## config.mk

```make
export PLATFORM = asap7
export DESIGN_NAME = fetch_queue_flat
export DESIGN_NICKNAME = d
export VERILOG_FILES = /design/src/rtl/fetch_queue_pkg.sv /design/src/rtl/fetch_queue_if.sv /design/src/rtl/fetch_queue.sv /design/src/flat_wrapper.sv
export SDC_FILE = /design/constraint.sdc
export NUM_CORES = 1
export LEC_CHECK = 0
export ABC_AREA = 1
export BUFFER_PORTS_ARGS = -buffer_cell BUFx2_ASAP7_75t_R
export CELL_PAD_IN_SITES_DETAIL_PLACEMENT = 1
export CELL_PAD_IN_SITES_GLOBAL_PLACEMENT = 2
export CORE_MARGIN = 1
export CORE_UTILIZATION = 38
export CORNER = WC
export CTS_BUF_LIST = BUFx8_ASAP7_75t_R
export DETAILED_ROUTE_END_ITERATION = 16
export PLACE_DENSITY_LB_ADDON = 0.1
export SLEW_MARGIN = 15
export SYNTH_ARGS = -nofsm -noshare
export SYNTH_HDL_FRONTEND = slang
export SYNTH_SLANG_ARGS = --single-unit
```

## constraint.sdc

```tcl
# times in ps, capacitances in fF
create_clock -name clk -period 400 [get_ports clk]
set_input_delay 20 -clock clk [delete_from_list [all_inputs] [get_ports clk]]
set_output_delay 20 -clock clk [all_outputs]
set_load 0.5 [all_outputs]
```

## src/rtl/fetch_queue_pkg.sv

```systemverilog
// Constants and entry type shared by the PC register and the fetch queue.
// PC_DEFAULT is the architectural reset PC; NOP is the bubble instruction.
package fetch_queue_pkg;

   localparam logic [31:0] PC_DEFAULT = 32'h0000_3000;
   localparam logic [31:0] NOP        = 32'h0000_0000;

   typedef struct packed {
      logic [31:0] pc;
      logic [31:0] instr;
   } fq_entry_t;

endpackage

```

## src/rtl/fetch_queue_if.sv

```systemverilog
// Fetch-to-decode handshake bundle for fetch_queue.
// master = fetch/decode side, slave = the queue itself.
interface fetch_queue_if #(
   parameter int unsigned DEPTH = 2
);

   logic                    in_valid;
   logic [31:0]             in_pc;
   logic [31:0]             in_instr;
   logic                    in_ready;
   logic                    out_valid;
   logic [31:0]             out_pc;
   logic [31:0]             out_instr;
   logic                    out_ready;
   logic                    flush;
   logic [$clog2(DEPTH):0]  count;

   modport master (
      output in_valid, in_pc, in_instr, out_ready, flush,
      input  in_ready, out_valid, out_pc, out_instr, count
   );

   modport slave (
      input  in_valid, in_pc, in_instr, out_ready, flush,
      output in_ready, out_valid, out_pc, out_instr, count
   );

endinterface

```

## src/rtl/fetch_queue.sv

```systemverilog
// Instruction fetch queue: DEPTH-entry FIFO of {pc, instr} between the PC
// register and decode, with flush and PC_RESET/NOP outputs while empty.
module fetch_queue
   import fetch_queue_pkg::*;
#(
   parameter int unsigned DEPTH     = 2,
   parameter logic [31:0] PC_RESET  = PC_DEFAULT,
   parameter logic [31:0] NOP_INSTR = NOP
) (
   input  logic          clk,
   input  logic          reset,
   fetch_queue_if.slave  bus
);

   localparam int unsigned     PW   = $clog2(DEPTH);
   localparam int unsigned     CW   = PW + 1;
   localparam logic [CW-1:0]   FULL = CW'(DEPTH);

   fq_entry_t      mem [DEPTH];
   logic [PW-1:0]  rd_ptr;
   logic [PW-1:0]  wr_ptr;
   logic [CW-1:0]  count_q;
   logic           full;
   logic           empty;
   logic           push;
   logic           pop;
   fq_entry_t      head;

   assign full  = (count_q == FULL);
   assign empty = (count_q == '0);

   // in_ready depends on registered occupancy only, so a full queue
   // refuses a push even when decode pops in the same cycle.
   assign push = bus.in_valid & ~full;
   assign pop  = bus.out_ready & ~empty;

   always_ff @(posedge clk or negedge reset) begin
      if (!reset) begin
         rd_ptr  <= '0;
         wr_ptr  <= '0;
         count_q <= '0;
      end else if (bus.flush) begin
         rd_ptr  <= '0;
         wr_ptr  <= '0;
         count_q <= '0;
      end else begin
         if (push) wr_ptr <= wr_ptr + PW'(1);
         if (pop)  rd_ptr <= rd_ptr + PW'(1);
         case ({push, pop})
            2'b10:   count_q <= count_q + CW'(1);
            2'b01:   count_q <= count_q - CW'(1);
            default: count_q <= count_q;
         endcase
      end
   end

   // Storage is not reset; empty-state outputs are masked below instead.
   always_ff @(posedge clk) begin
      if (push && !bus.flush) begin
         mem[wr_ptr] <= '{pc: bus.in_pc, instr: bus.in_instr};
      end
   end

   assign head          = mem[rd_ptr];
   assign bus.in_ready  = ~full;
   assign bus.out_valid = ~empty;
   assign bus.out_pc    = empty ? PC_RESET  : head.pc;
   assign bus.out_instr = empty ? NOP_INSTR : head.instr;
   assign bus.count     = count_q;

   a_no_push_full: assert property (@(posedge clk) disable iff (!reset)
      (bus.in_valid && bus.in_ready) |-> !full);

   a_no_pop_empty: assert property (@(posedge clk) disable iff (!reset)
      (bus.out_valid && bus.out_ready) |-> !empty);

   a_count_range: assert property (@(posedge clk) disable iff (!reset)
      count_q <= FULL);

endmodule

```

## src/flat_wrapper.sv

```systemverilog
// flat-port wrapper written by rule: the top's interface ports become plain ports
module fetch_queue_flat import fetch_queue_pkg::*;
#(
   parameter int unsigned DEPTH     = 2,
   parameter logic [31:0] PC_RESET  = PC_DEFAULT,
   parameter logic [31:0] NOP_INSTR = NOP
)
  (clk, reset, bus_in_valid, bus_in_pc, bus_in_instr, bus_out_ready, bus_flush, bus_in_ready, bus_out_valid, bus_out_pc, bus_out_instr, bus_count);
  fetch_queue_if #(.DEPTH(DEPTH)) bus_i ();
  input  logic clk;
  input  logic reset;
  input wire logic [$bits(bus_i.in_valid)-1:0] bus_in_valid;
  input wire logic [$bits(bus_i.in_pc)-1:0] bus_in_pc;
  input wire logic [$bits(bus_i.in_instr)-1:0] bus_in_instr;
  input wire logic [$bits(bus_i.out_ready)-1:0] bus_out_ready;
  input wire logic [$bits(bus_i.flush)-1:0] bus_flush;
  output wire logic [$bits(bus_i.in_ready)-1:0] bus_in_ready;
  output wire logic [$bits(bus_i.out_valid)-1:0] bus_out_valid;
  output wire logic [$bits(bus_i.out_pc)-1:0] bus_out_pc;
  output wire logic [$bits(bus_i.out_instr)-1:0] bus_out_instr;
  output wire logic [$bits(bus_i.count)-1:0] bus_count;
  assign bus_i.in_valid = bus_in_valid;
  assign bus_i.in_pc = bus_in_pc;
  assign bus_i.in_instr = bus_in_instr;
  assign bus_i.out_ready = bus_out_ready;
  assign bus_i.flush = bus_flush;
  assign bus_in_ready = bus_i.in_ready;
  assign bus_out_valid = bus_i.out_valid;
  assign bus_out_pc = bus_i.out_pc;
  assign bus_out_instr = bus_i.out_instr;
  assign bus_count = bus_i.count;
  fetch_queue #(.DEPTH(DEPTH), .PC_RESET(PC_RESET), .NOP_INSTR(NOP_INSTR)) u_core (.clk(clk), .reset(reset), .bus(bus_i));
endmodule
```

## asap7_excerpts/config.mk

```make
# Excerpt of asap7/config.mk
# The design's config.mk overrides what is set with ?=.
export DONT_USE_CELLS          = *x1p*_ASAP7* *xp*_ASAP7*
export DONT_USE_CELLS          += SDF* ICG*
export IO_PLACER_H             ?= M4
export IO_PLACER_V             ?= M5
export MIN_ROUTING_LAYER       ?= M2
export MIN_CLK_ROUTING_LAYER   ?= M4
export MAX_ROUTING_LAYER       ?= M7
```

## asap7_excerpts/tech.lef

```lef
# Excerpt of asap7/lef/asap7_tech_1x_201209.lef
LAYER M2
  TYPE ROUTING ;
  DIRECTION HORIZONTAL ;
  WIDTH 0.018 ;
  PITCH 0.045 0.036 ;
END M2
LAYER M3
  TYPE ROUTING ;
  DIRECTION VERTICAL ;
  PITCH 0.036 ;
  WIDTH 0.018 ;
END M3
LAYER M4
  TYPE ROUTING ;
  DIRECTION HORIZONTAL ;
  PITCH 0.048 ;
  WIDTH 0.024 ;
END M4
LAYER M5
  TYPE ROUTING ;
  DIRECTION VERTICAL ;
  PITCH 0.048 ;
  WIDTH 0.024 ;
END M5
LAYER M6
  TYPE ROUTING ;
  DIRECTION HORIZONTAL ;
  PITCH 0.064 ;
  WIDTH 0.032 ;
END M6
LAYER M7
  TYPE ROUTING ;
  DIRECTION VERTICAL ;
  PITCH 0.064 ;
  WIDTH 0.032 ;
  TYPE ROUTING ;
  DIRECTION VERTICAL ;
END M7
# Excerpt of asap7/lef/asap7sc7p5t_28_R_1x_220121a.lef
SITE asap7sc7p5t
  CLASS CORE ;
  SIZE 0.054 BY 0.270 ;
END asap7sc7p5t
```

## asap7_excerpts/setRC.tcl

```tcl
# Excerpt of asap7/setRC.tcl
# kohm/um and fF/um, for estimates until the routed wires are extracted.
set_layer_rc -layer M2 -resistance 4.62311E-02 -capacitance 1.84542E-01
set_layer_rc -layer M3 -resistance 3.63251E-02 -capacitance 1.53955E-01
set_layer_rc -layer M4 -resistance 2.03083E-02 -capacitance 1.89434E-01
set_layer_rc -layer M5 -resistance 1.93005E-02 -capacitance 1.71593E-01
set_layer_rc -layer M6 -resistance 1.18619E-02 -capacitance 1.76146E-01
set_layer_rc -layer M7 -resistance 1.25311E-02 -capacitance 1.47030E-01
set_wire_rc -signal -resistance 3.23151E-02 -capacitance 1.73323E-01
set_wire_rc -clock -resistance 5.13971E-02 -capacitance 1.44549E-01
```

## asap7_excerpts/cells.lib

```liberty
/* Excerpt of the cell library that the flow read, with its values unchanged. It holds, for a
   selection of cell families, the type with the most instances after synthesis of the first run. It
   also covers part of the worst setup path after layout of the first run. Some of that path's arcs
   have their delay table, with only the index points near the path's slews and loads. Where several
   tables fit an arc's edges, the slowest sets its delay; tables that set no delay on this path are
   left out. Units and nominal conditions, the same in each file, are given once. Everything else is
   left out. */
/* asap7/lib/NLDM/asap7sc7p5t_AO_RVT_SS_nldm_211120.lib.gz */
library (asap7sc7p5t_AO_RVT_SS_nldm_211120) {
  delay_model : table_lookup;
  capacitive_load_unit (1,ff);
  leakage_power_unit : "1pW";
  time_unit : "1ps";
  voltage_unit : "1V";
  input_threshold_pct_fall : 50;
  input_threshold_pct_rise : 50;
  nom_temperature : 100;
  nom_voltage : 0.63;
  output_threshold_pct_fall : 50;
  output_threshold_pct_rise : 50;
  slew_lower_threshold_pct_fall : 10;
  slew_lower_threshold_pct_rise : 10;
  slew_upper_threshold_pct_fall : 90;
  slew_upper_threshold_pct_rise : 90;
  operating_conditions (PVT_0P63V_100C) {
    process : 1;
    temperature : 100;
    voltage : 0.63;
  }
  lu_table_template (delay_template_7x7_x1) {
    variable_1 : input_net_transition;
    variable_2 : total_output_net_capacitance;
  }
  cell (AO21x1_ASAP7_75t_R) {
    area : 0.08748;
    pin (Y) {
      direction : output;
      function : "(A1 * A2) + (B)";
      max_capacitance : 46.08;
      timing () {
        related_pin : "B";
        timing_sense : positive_unate;
        timing_type : combinational;
        when : "(!A1 * A2)";
        cell_fall (delay_template_7x7_x1) {
          index_1 ("10, 20");
          index_2 ("0.72, 1.44, 2.88");
          values ( \
            "32.5565, 37.1781, 45.1118", \
            "34.9007, 39.5338, 47.4676" \
          );
        }
      }
    }
    pin (A1) {
      direction : input;
      capacitance : 0.514506;
    }
    pin (A2) {
      direction : input;
      capacitance : 0.528252;
    }
    pin (B) {
      direction : input;
      capacitance : 0.529141;
    }
  }
  cell (AO21x2_ASAP7_75t_R) {
    area : 0.10206;
    leakage_power () {
      value : 2239.41;
    }
    pin (Y) {
      direction : output;
      function : "(A1 * A2) + (B)";
      max_capacitance : 92.16;
    }
    pin (A1) {
      direction : input;
      capacitance : 0.514953;
    }
    pin (A2) {
      direction : input;
      capacitance : 0.529686;
    }
    pin (B) {
      direction : input;
      capacitance : 0.530288;
    }
  }
  cell (AOI21x1_ASAP7_75t_R) {
    area : 0.11664;
    pin (Y) {
      direction : output;
      function : "(!A1 * !B) + (!A2 * !B)";
      max_capacitance : 23.04;
      timing () {
        related_pin : "B";
        timing_sense : negative_unate;
        timing_type : combinational;
        when : "(A1 * !A2)";
        cell_rise (delay_template_7x7_x1) {
          index_1 ("10, 20, 40, 80");
          index_2 ("1.44, 2.88");
          values ( \
            "21.2389, 30.6509", \
            "24.1901, 33.5064", \
            "30.3571, 39.7861", \
            "38.696, 51.1951" \
          );
        }
      }
    }
    pin (A1) {
      direction : input;
      capacitance : 1.02945;
    }
    pin (A2) {
      direction : input;
      capacitance : 0.885352;
    }
    pin (B) {
      direction : input;
      capacitance : 1.06635;
    }
  }
}
/* asap7/lib/NLDM/asap7sc7p5t_INVBUF_RVT_SS_nldm_220122.lib.gz */
library (asap7sc7p5t_INVBUF_RVT_SS_nldm_211120) {
  lu_table_template (delay_template_7x7_x1) {
    variable_1 : input_net_transition;
    variable_2 : total_output_net_capacitance;
  }
  cell (BUFx12f_ASAP7_75t_R) {
    area : 0.26244;
    pin (Y) {
      direction : output;
      function : "A";
      max_capacitance : 368.64;
      timing () {
        related_pin : "A";
        timing_sense : positive_unate;
        timing_type : combinational;
        cell_fall (delay_template_7x7_x1) {
          index_1 ("10, 20, 40");
          index_2 ("5.76, 11.52, 23.04");
          values ( \
            "25.4986, 28.969, 34.8363", \
            "29.0593, 32.5401, 38.3437", \
            "35.9052, 39.4659, 45.3064" \
          );
        }
      }
    }
    pin (A) {
      direction : input;
      capacitance : 2.17579;
    }
  }
  cell (BUFx2_ASAP7_75t_R) {
    area : 0.0729;
    leakage_power () {
      value : 1885.9;
    }
    pin (Y) {
      direction : output;
      function : "A";
      max_capacitance : 92.16;
    }
    pin (A) {
      direction : input;
      capacitance : 0.5065;
    }
  }
  cell (BUFx3_ASAP7_75t_R) {
    area : 0.08748;
    pin (Y) {
      direction : output;
      function : "A";
      max_capacitance : 92.16;
      timing () {
        related_pin : "A";
        timing_sense : positive_unate;
        timing_type : combinational;
        cell_rise (delay_template_7x7_x1) {
          index_1 ("20, 40, 80");
          index_2 ("1.44, 2.88");
          values ( \
            "27.1431, 30.8771", \
            "33.8486, 37.6256", \
            "43.5504, 47.4832" \
          );
        }
      }
    }
    pin (A) {
      direction : input;
      capacitance : 0.587707;
    }
  }
}
/* asap7/lib/NLDM/asap7sc7p5t_SEQ_RVT_SS_nldm_220123.lib */
library (asap7sc7p5t_SEQ_RVT_SS_nldm_220123) {
  lu_table_template (delay_template_7x7) {
    variable_1 : input_net_transition;
    variable_2 : total_output_net_capacitance;
  }
  cell (DFFASRHQNx1_ASAP7_75t_R) {
    area : 0.37908;
    pin (QN) {
      direction : output;
      function : "IQN";
      max_capacitance : 46.08;
      timing () {
        related_pin : "CLK";
        timing_sense : non_unate;
        timing_type : rising_edge;
        cell_fall (delay_template_7x7) {
          index_1 ("20, 40");
          index_2 ("0.72, 1.44, 2.88, 5.76");
          values ( \
            "85.879, 95.2297, 109.433, 129.978", \
            "92.7843, 102.134, 116.347, 136.878" \
          );
        }
      }
    }
    pin (CLK) {
      direction : input;
      capacitance : 0.433982;
    }
    pin (D) {
      direction : input;
      capacitance : 0.527811;
    }
    pin (RESETN) {
      direction : input;
      capacitance : 0.704025;
    }
    pin (SETN) {
      direction : input;
      capacitance : 1.02641;
    }
    ff (IQN,IQNN) {
      clear : "!SETN";
      clocked_on : "CLK";
      next_state : "!D";
      preset : "!RESETN";
    }
  }
  cell (DFFHQNx1_ASAP7_75t_R) {
    area : 0.2916;
    leakage_power () {
      value : 3148.24;
    }
    pin (QN) {
      direction : output;
      function : "IQN";
      max_capacitance : 46.08;
    }
    pin (CLK) {
      direction : input;
      capacitance : 0.446638;
    }
    pin (D) {
      direction : input;
      capacitance : 0.524726;
    }
    ff (IQN,IQNN) {
      clocked_on : "CLK";
      next_state : "!D";
    }
  }
}
/* asap7/lib/NLDM/asap7sc7p5t_SIMPLE_RVT_SS_nldm_211120.lib.gz */
library (asap7sc7p5t_SIMPLE_RVT_SS_nldm_211120) {
  lu_table_template (delay_template_7x7_x1) {
    variable_1 : input_net_transition;
    variable_2 : total_output_net_capacitance;
  }
  cell (AND2x6_ASAP7_75t_R) {
    area : 0.17496;
    pin (Y) {
      direction : output;
      function : "(A * B)";
      max_capacitance : 368.64;
      timing () {
        related_pin : "A";
        timing_sense : positive_unate;
        timing_type : combinational;
        cell_fall (delay_template_7x7_x1) {
          index_1 ("10, 20");
          index_2 ("11.52, 23.04");
          values ( \
            "44.5481, 55.1863", \
            "48.0687, 58.723" \
          );
        }
      }
    }
    pin (A) {
      direction : input;
      capacitance : 0.952092;
    }
    pin (B) {
      direction : input;
      capacitance : 0.914544;
    }
  }
  cell (NOR2x1_ASAP7_75t_R) {
    area : 0.08748;
    leakage_power () {
      value : 1352.53;
    }
    pin (Y) {
      direction : output;
      function : "(!A * !B)";
      max_capacitance : 46.08;
    }
    pin (A) {
      direction : input;
      capacitance : 0.940205;
    }
    pin (B) {
      direction : input;
      capacitance : 0.955654;
    }
  }
}
```

# The excerpt's cells in the synthesized netlist of the first run
# synth_cells_by_type
cell	count	area_um2
NOR2x1	135	11.810
DFFHQNx1	128	37.325
AO21x2	107	10.920
AO21x1	86	7.523
AOI21x1	65	7.582
BUFx2	21	1.531
BUFx12f	16	4.199
DFFASRHQNx1	4	1.516
BUFx3	1	0.087
other types (12)	38	4.053
all cells	601	86.547

# Slew, load and delay along the final worst setup path of the first run
# With extracted wires. A load is pins plus wire; the timer also models wire resistance, so a delay can differ from the table's value at that load.
# layout_launch
path_type	register to output
launch_clock_arrival_ps	88.4
# layout_path_arcs
cell	arc	edges	input_wire_delay_ps	input_transition_ps	fanout	load_cap_fF	arc_delay_ps	t_out_ps
DFFASRHQNx1	CLK->QN	rise->fall	0.0	22.7	2	1.54	97.1	185.5
BUFx3	A->Y	fall->fall	0.2	45.8	3	3.23	42.6	228.3
AND2x6	A->Y	fall->fall	0.2	19.3	5	11.59	47.0	275.4
BUFx12f	A->Y	fall->fall	0.5	31.9	5	5.46	32.4	308.3
AO21x1	B->Y	fall->fall	1.8	14.5	1	1.18	36.5	346.6
AOI21x1	B->Y	fall->rise	0.1	20.6	1	1.73	26.1	372.8
BUFx3	A->Y	rise->rise	0.4	39.1	1	0.74	31.7	404.9
# layout_path_end
arrival_ps	404.9
required_ps	380.0
path_slack_ps	-24.9

==> results_dict.tcl, run 1 <==
set metrics [dict create \
    status "complete, but fails checks" \
    violations "setup timing" \
    fin_setup_tns_ps -1659 \
    via_per_inst 6.35 \
    wl_per_cell_um 2.04 \
    yosysWarnings 1 \
    area_growth_pct 31.6 \
    place_ws_ps 20.3 \
    antenna_left 0 \
    start_kind "flip-flop" \
    yosysTopAreaCellShare_pct 43.1 \
    synthArstFlopShare_pct 3.03 \
    setup_viol 155 \
    worstPathRequired_ps 380 \
    grt.overflow.total 0 \
    synth_area_leaders "DFFHQNx1, NOR2x1, AO21x2, AOI21x1, AO21x1" \
    p_leak_nw 1450 \
    ios 137 \
    tritoncts "built" \
    fin_ws_ps -24.9 \
    ir_drop_v 0.00332 \
    hold_class "in -> reg" \
    r2r-end "u_core.mem[0][18]" \
    yosys.cell_types.count 21 \
    numPortBuffers 136 \
    critPathKind "reg -> out" \
    yosys_register_bits 132 \
    n_fill_cell 1547 \
    hpwl_um 1280 \
    antenna_cells 0 \
    grt_max_degree 38 \
    drtIter0Drc 122 \
    tightest_slew_ps 119 \
    grt_pass1_wl_um 3250 \
    p_total_mw 1.54 \
    rrSetupSlack_ps -13 \
    cts_sinks 132 \
    reg2reg_depth 7 \
    rows 55 \
    first_global_vias 6687 \
    core_area_um2 223 \
    cts_root_buffer "BUFx8" \
    cts_buffer_depth 2 \
    dr.pass1.iters 3 \
    critical_path.max_stage_delay_ps 97 \
    cpMostUsedCell "BUFx3" \
    end_kind "primary output" \
    yosys-top-cells-count "NOR2x1, DFFHQNx1, AO21x2, AO21x1, AOI21x1" \
    initial_core_util_pct 38.8 \
    grtUsageTotal_pct 8.84 \
    multi_input_area_um2 39.9 \
    seqCellArea_um2 38.8 \
    crit_chain "BUFx3 -> AND2x6 -> BUFx12f -> AO21x1 -> AOI21x1 -> BUFx3" \
    drive_above_1_share_pct 51.0 \
    die_h_um 17.1 \
    yosysMostFrequentCell "NOR2x1" \
    skew_ps 5.62 \
    cp_max_fo 5 \
    fin_crit_sh_pct 106 \
    slowest_stage "DFFASRHQNx1" \
    wl_um 2060 \
    cts_buffers 17 \
    placed_cells 822 \
    fmax_mhz 2350 \
    yosysSeqAreaShare_pct 44.9 \
    min_path_cells 5 \
    clk_pin_slew_ps 24 \
    layout.nets 952 \
    htree_num_levels 4 \
    synthCells 601 \
    critPathArrivalTime_ps 405 \
    power_density_mw_per_mm2 13500 \
    hold_end "u_core.bus.count[0]" \
    dieArea_um2 292 \
    insertion_delay_ps 89 \
    synth.largest_area_cell "DFFHQNx1" \
    finalHoldViolCount 0 \
    synth_area_um2 86.5 \
    vias 6385 \
    timing.rr.start "u_core.bus.count[0]" \
    fin_crit_ps 425 \
    final_cells 1006 \
    place_congestion 0.541 \
    ys.flop_type "DFFHQNx1" \
    rsz0062_at_grt "true" \
    maxCapViolCount 0 \
    slew_headroom_pct 62.8 \
    maxSlewViolCount 0 \
    die_x_um 17.1 \
    remaining_drc_errors 0 \
    avgSynthCellArea_um2 0.144 \
    hp-start "bus_flush" \
]
## per-layer routing
| layer | GRT usage [%] | vias up | wire (um) |
|---|---|---|---|
| M2 | 19.4 | 3444 | 820 |
| M6 | 0 | 0 | 0 |
| M5 | 2.44 | 0 | 71 |
| M4 | 3.10 | 87 | 154 |
| M3 | 18.1 | 273 | 1010 |
| M7 | 0 | - | 0 |
| M1 | - | 2581 | - |
## worst max path at each step
stage                                   start           endpoint  slack, ps  cells past startpoint
after global placement    u_core.bus.count[0]  u_core.mem[1][35]         29                      6
final                     u_core.bus.count[1]     bus_out_pc[22]        -25                      6
after detailed placement  u_core.bus.count[0]  u_core.mem[1][37]         20                      6
after floorplan           u_core.bus.count[0]  u_core.mem[0][47]         20                      8
after global routing      u_core.bus.count[1]     bus_out_pc[22]        -41                      6
after CTS                 u_core.bus.count[1]  bus_out_instr[31]        -26                      6
## flip-flops by register name (all words and copies together) (netlist names)
register / flops
u_core.wr_ptr: 1
u_core.rd_ptr: 1
u_core.mem: 128
u_core.bus.count: 2
## worst max-delay path, delay by kind of cell (launching register included)
family	cells	cell delay, ps
buffers and inverters	3	107
flip-flops	1	97
AO/OA/AOI/OAI	2	63
AND/OR/NAND/NOR	1	47
## power breakdown
part           switching (mW)  total, mW  internal [mW]
combinational           0.246      0.637          0.390
sequential             0.0982      0.646          0.547
clock                   0.122      0.258          0.136
total                   0.467       1.54           1.07
## placed cells by master, fill, tap and decap left out, types with 4 or more instances in the layout
cell	netlist	routed
TIEHIx1	1	4
DFFHQNx1	128	128
BUFx2	21	212
BUFx3	1	69
BUFx12f	16	10
AOI21x1	65	65
BUFx6f	12	9
INVx1	7	6
NAND2x1	4	4
DFFASRHQNx1	4	4
BUFx8	0	20
INVx4	0	5
AO21x1	86	86
AO21x2	107	107
NOR2x1	135	135
## metrics by stage
stage          hold slack, ps  area, um2  util [%]
6_report                 3.65        114      51.1
5_1_grt                  5.13        114      51.1
4_1_cts                  1.12        113      50.6
3_5_place_dp             17.2       94.6      42.4
3_3_place_gp             17.1       94.6      42.4
2_1_floorplan           -8.25       86.7         -
## cell type report
cell class | count | area share (%)
Multi-Input combinational cell | 411 | 35.0
Sequential cell | 132 | 34.1
Timing Repair Buffer | 309 | 23.6
Clock buffer | 19 | 2.92
Tap cell | 110 | 2.82
Clock inverter | 13 | 0.896
Inverter | 8 | 0.448
Tie cell | 4 | 0.154
## logic make-up (layout without fill, tap and decap cells)
family,after synthesis,in the layout,share of synthesized area (%)
simple gates,147,148,15.0
xor+xnor,2,2,0.371
buf+inv,58,349,9.23
compound gates,261,261,30.5
flops,132,132,44.9
other cells,1,4,0.0505
## what timing repair did
item,4_1_cts,5_1_grt
setup endpoints to repair,65,193
resized for setup,108,18
setup buffers,5,4
endpoints found under the hold margin,135,0
pin swaps,3,2
hold buffers,134,0
gates cloned,9,0
Note: power is estimated with default switching activity, not from simulation.
==> inputs of run 2 (changes only) <==
--- a/config.mk
+++ b/config.mk
@@ -13,7 +13,9 @@
 export CORE_UTILIZATION = 38
 export CORNER = WC
 export CTS_BUF_LIST = BUFx8_ASAP7_75t_R
+export CTS_CLUSTER_DIAMETER = 50
 export DETAILED_ROUTE_END_ITERATION = 16
+export MAX_ROUTING_LAYER = M5
 export PLACE_DENSITY_LB_ADDON = 0.1
 export SLEW_MARGIN = 15
 export SYNTH_ARGS = -nofsm -noshare
==> results_dict.tcl, run 2 (same netlist as run 1, synthesis figures left out) <==
set metrics [dict create \
    hpwl_um 1280 \
    tightest_slew_ps 117 \
    fmax_mhz 2320 \
    rrSetupSlack_ps 6 \
    wl_um 2010 \
    critPathKind "reg -> out" \
    n_fill_cell 1569 \
    die_x_um 17.1 \
    final_common_cell "BUFx2" \
    status "complete, but fails checks" \
    tritoncts "built" \
    cp_max_fo 16 \
    place_congestion 0.582 \
    min_path_cells 5 \
    area_growth_pct 28.4 \
    largest_reg_flops 128 \
    ios 137 \
    grt_max_degree 38 \
    timing.rr.start "u_core.bus.count[1]" \
    dieArea_um2 292 \
    r2r-end "u_core.bus.count[1]" \
    remaining_drc_errors 0 \
    core_area_um2 223 \
    p_leak_nw 1370 \
    cts_sinks 132 \
    layout.nets 944 \
    first_global_vias 6693 \
    fin_crit_ps 431 \
    numPortBuffers 136 \
    violations "setup timing" \
    dr.pass1.iters 2 \
    hold_class "in -> reg" \
    rsz0062_at_grt "true" \
    die_h_um 17.1 \
    place_ws_ps 21.2 \
    fin_ws_ps -31.1 \
    cts_buffer_depth 2 \
    crit_start "u_core.bus.count[1]" \
    power_density_mw_per_mm2 13400 \
    maxCapViolCount 0 \
    maxSlewViolCount 0 \
    insertion_delay_ps 89 \
    drive_above_1_share_pct 50.6 \
    antenna_left 0 \
    end_kind "primary output" \
    setup_viol 64 \
    vias 6351 \
    via_per_inst 6.37 \
    grtUsageTotal_pct 11.3 \
    antenna_cells 0 \
    clk_pin_slew_ps 24 \
    final_cell_mix "BUFx2, NOR2x1, DFFHQNx1" \
    largest-register "u_core.mem" \
    cp-endpoint "bus_out_instr[6]" \
    seqCellArea_um2 38.8 \
    worstPathRequired_ps 380 \
    skew_ps 5.70 \
    finalHoldViolCount 0 \
    fin_crit_sh_pct 108 \
    critPathArrivalTime_ps 411 \
    start_kind "flip-flop" \
    ir_drop_v 0.00302 \
    grt_pass1_wl_um 3230 \
    reg2reg_depth 9 \
    p_total_mw 1.49 \
    rows 55 \
    initial_core_util_pct 38.8 \
    slew_headroom_pct 63.6 \
    final_core_util_pct 49.8 \
    multi_input_area_um2 39.7 \
    cts_buffers 17 \
    grt.overflow.total 0 \
    drtIter0Drc 128 \
    cts_root_buffer "BUFx8" \
    htree_num_levels 4 \
    wl_per_cell_um 2.02 \
]
[run 2: cell types whose count changed in the layout (fill, tap and decap cells not counted), moves of 2 or more]
cell / before / now
BUFx2: 212 / 244
BUFx3: 69 / 39
BUFx12f: 10 / 3
BUFx6f: 9 / 5
BUFx4f: 3 / 5
[run 2: per-stage QoR]
stage / hold slack (ps) / TNS [ps] / cell area (um2) / instances
6_report: 6.10 / -1627 / 111 / 997
3_5_place_dp: 17.0 / 0 / 94.6 / 822
5_1_grt: 6.40 / -2704 / 111 / 997
3_3_place_gp: 17.1 / 0 / 94.6 / 822
2_1_floorplan: -8.25 / 0 / 86.7 / 604
4_1_cts: 3.36 / -1755 / 111 / 995
[run 2: how the worst min path moves through the flow]
stage | start | endpoint | slack (ps)
finish | bus_flush | u_core.bus.count[0] | 6
global route | bus_flush | u_core.bus.count[0] | 6
CTS | bus_flush | u_core.bus.count[0] | 3
detailed placement | reset | u_core.bus.count[0] | 17
global placement | reset | u_core.bus.count[0] | 17
floorplan | reset | u_core.bus.count[0] | -8
[run 2: cell type report]
class / instances / area share [%]
flip-flops and latches: 132 / 35.0
multi-input cells: 410 / 35.8
clock inverters: 12 / 0.892
inverters: 8 / 0.433
tie cells: 4 / 0.157
repair buffers: 302 / 21.9
clock buffers: 19 / 2.99
well taps: 110 / 2.89
[run 2: routing by layer]
| metal | vias to the layer above | track usage [%] | routed length, um |
|---|---|---|---|
| M1 | 2563 | - | - |
| M2 | 3428 | 19.0 | 812 |
| M3 | 275 | 17.8 | 980 |
| M4 | 85 | 2.81 | 140 |
| M5 | 0 | 2.71 | 76 |
| M6 | 0 | - | 0 |
| M7 | - | - | 0 |
[run 2: where the power goes]
part,switching (mW),internal [mW],total (mW)
clock,0.122,0.136,0.258
sequential,0.0984,0.547,0.646
combinational,0.235,0.350,0.586
total,0.456,1.03,1.49
[run 2: worst max-delay path, cell delays in order (launching register included)]
cell         delay [ps]
DFFASRHQNx1         103
BUFx3                41
AND2x4               42
BUFx6f               42
AO21x1               41
AOI21x1              19
BUFx2                31
[run 2: what timing repair did]
action                                 in CTS  in global routing
setup buffers                               3                  2
hold buffers                              135                  0
endpoints found under the hold margin     135                  0
pin swaps                                   0                  1
gates resized for setup                    53                 12
setup endpoints to repair                  65                112
cloned                                      4                  0
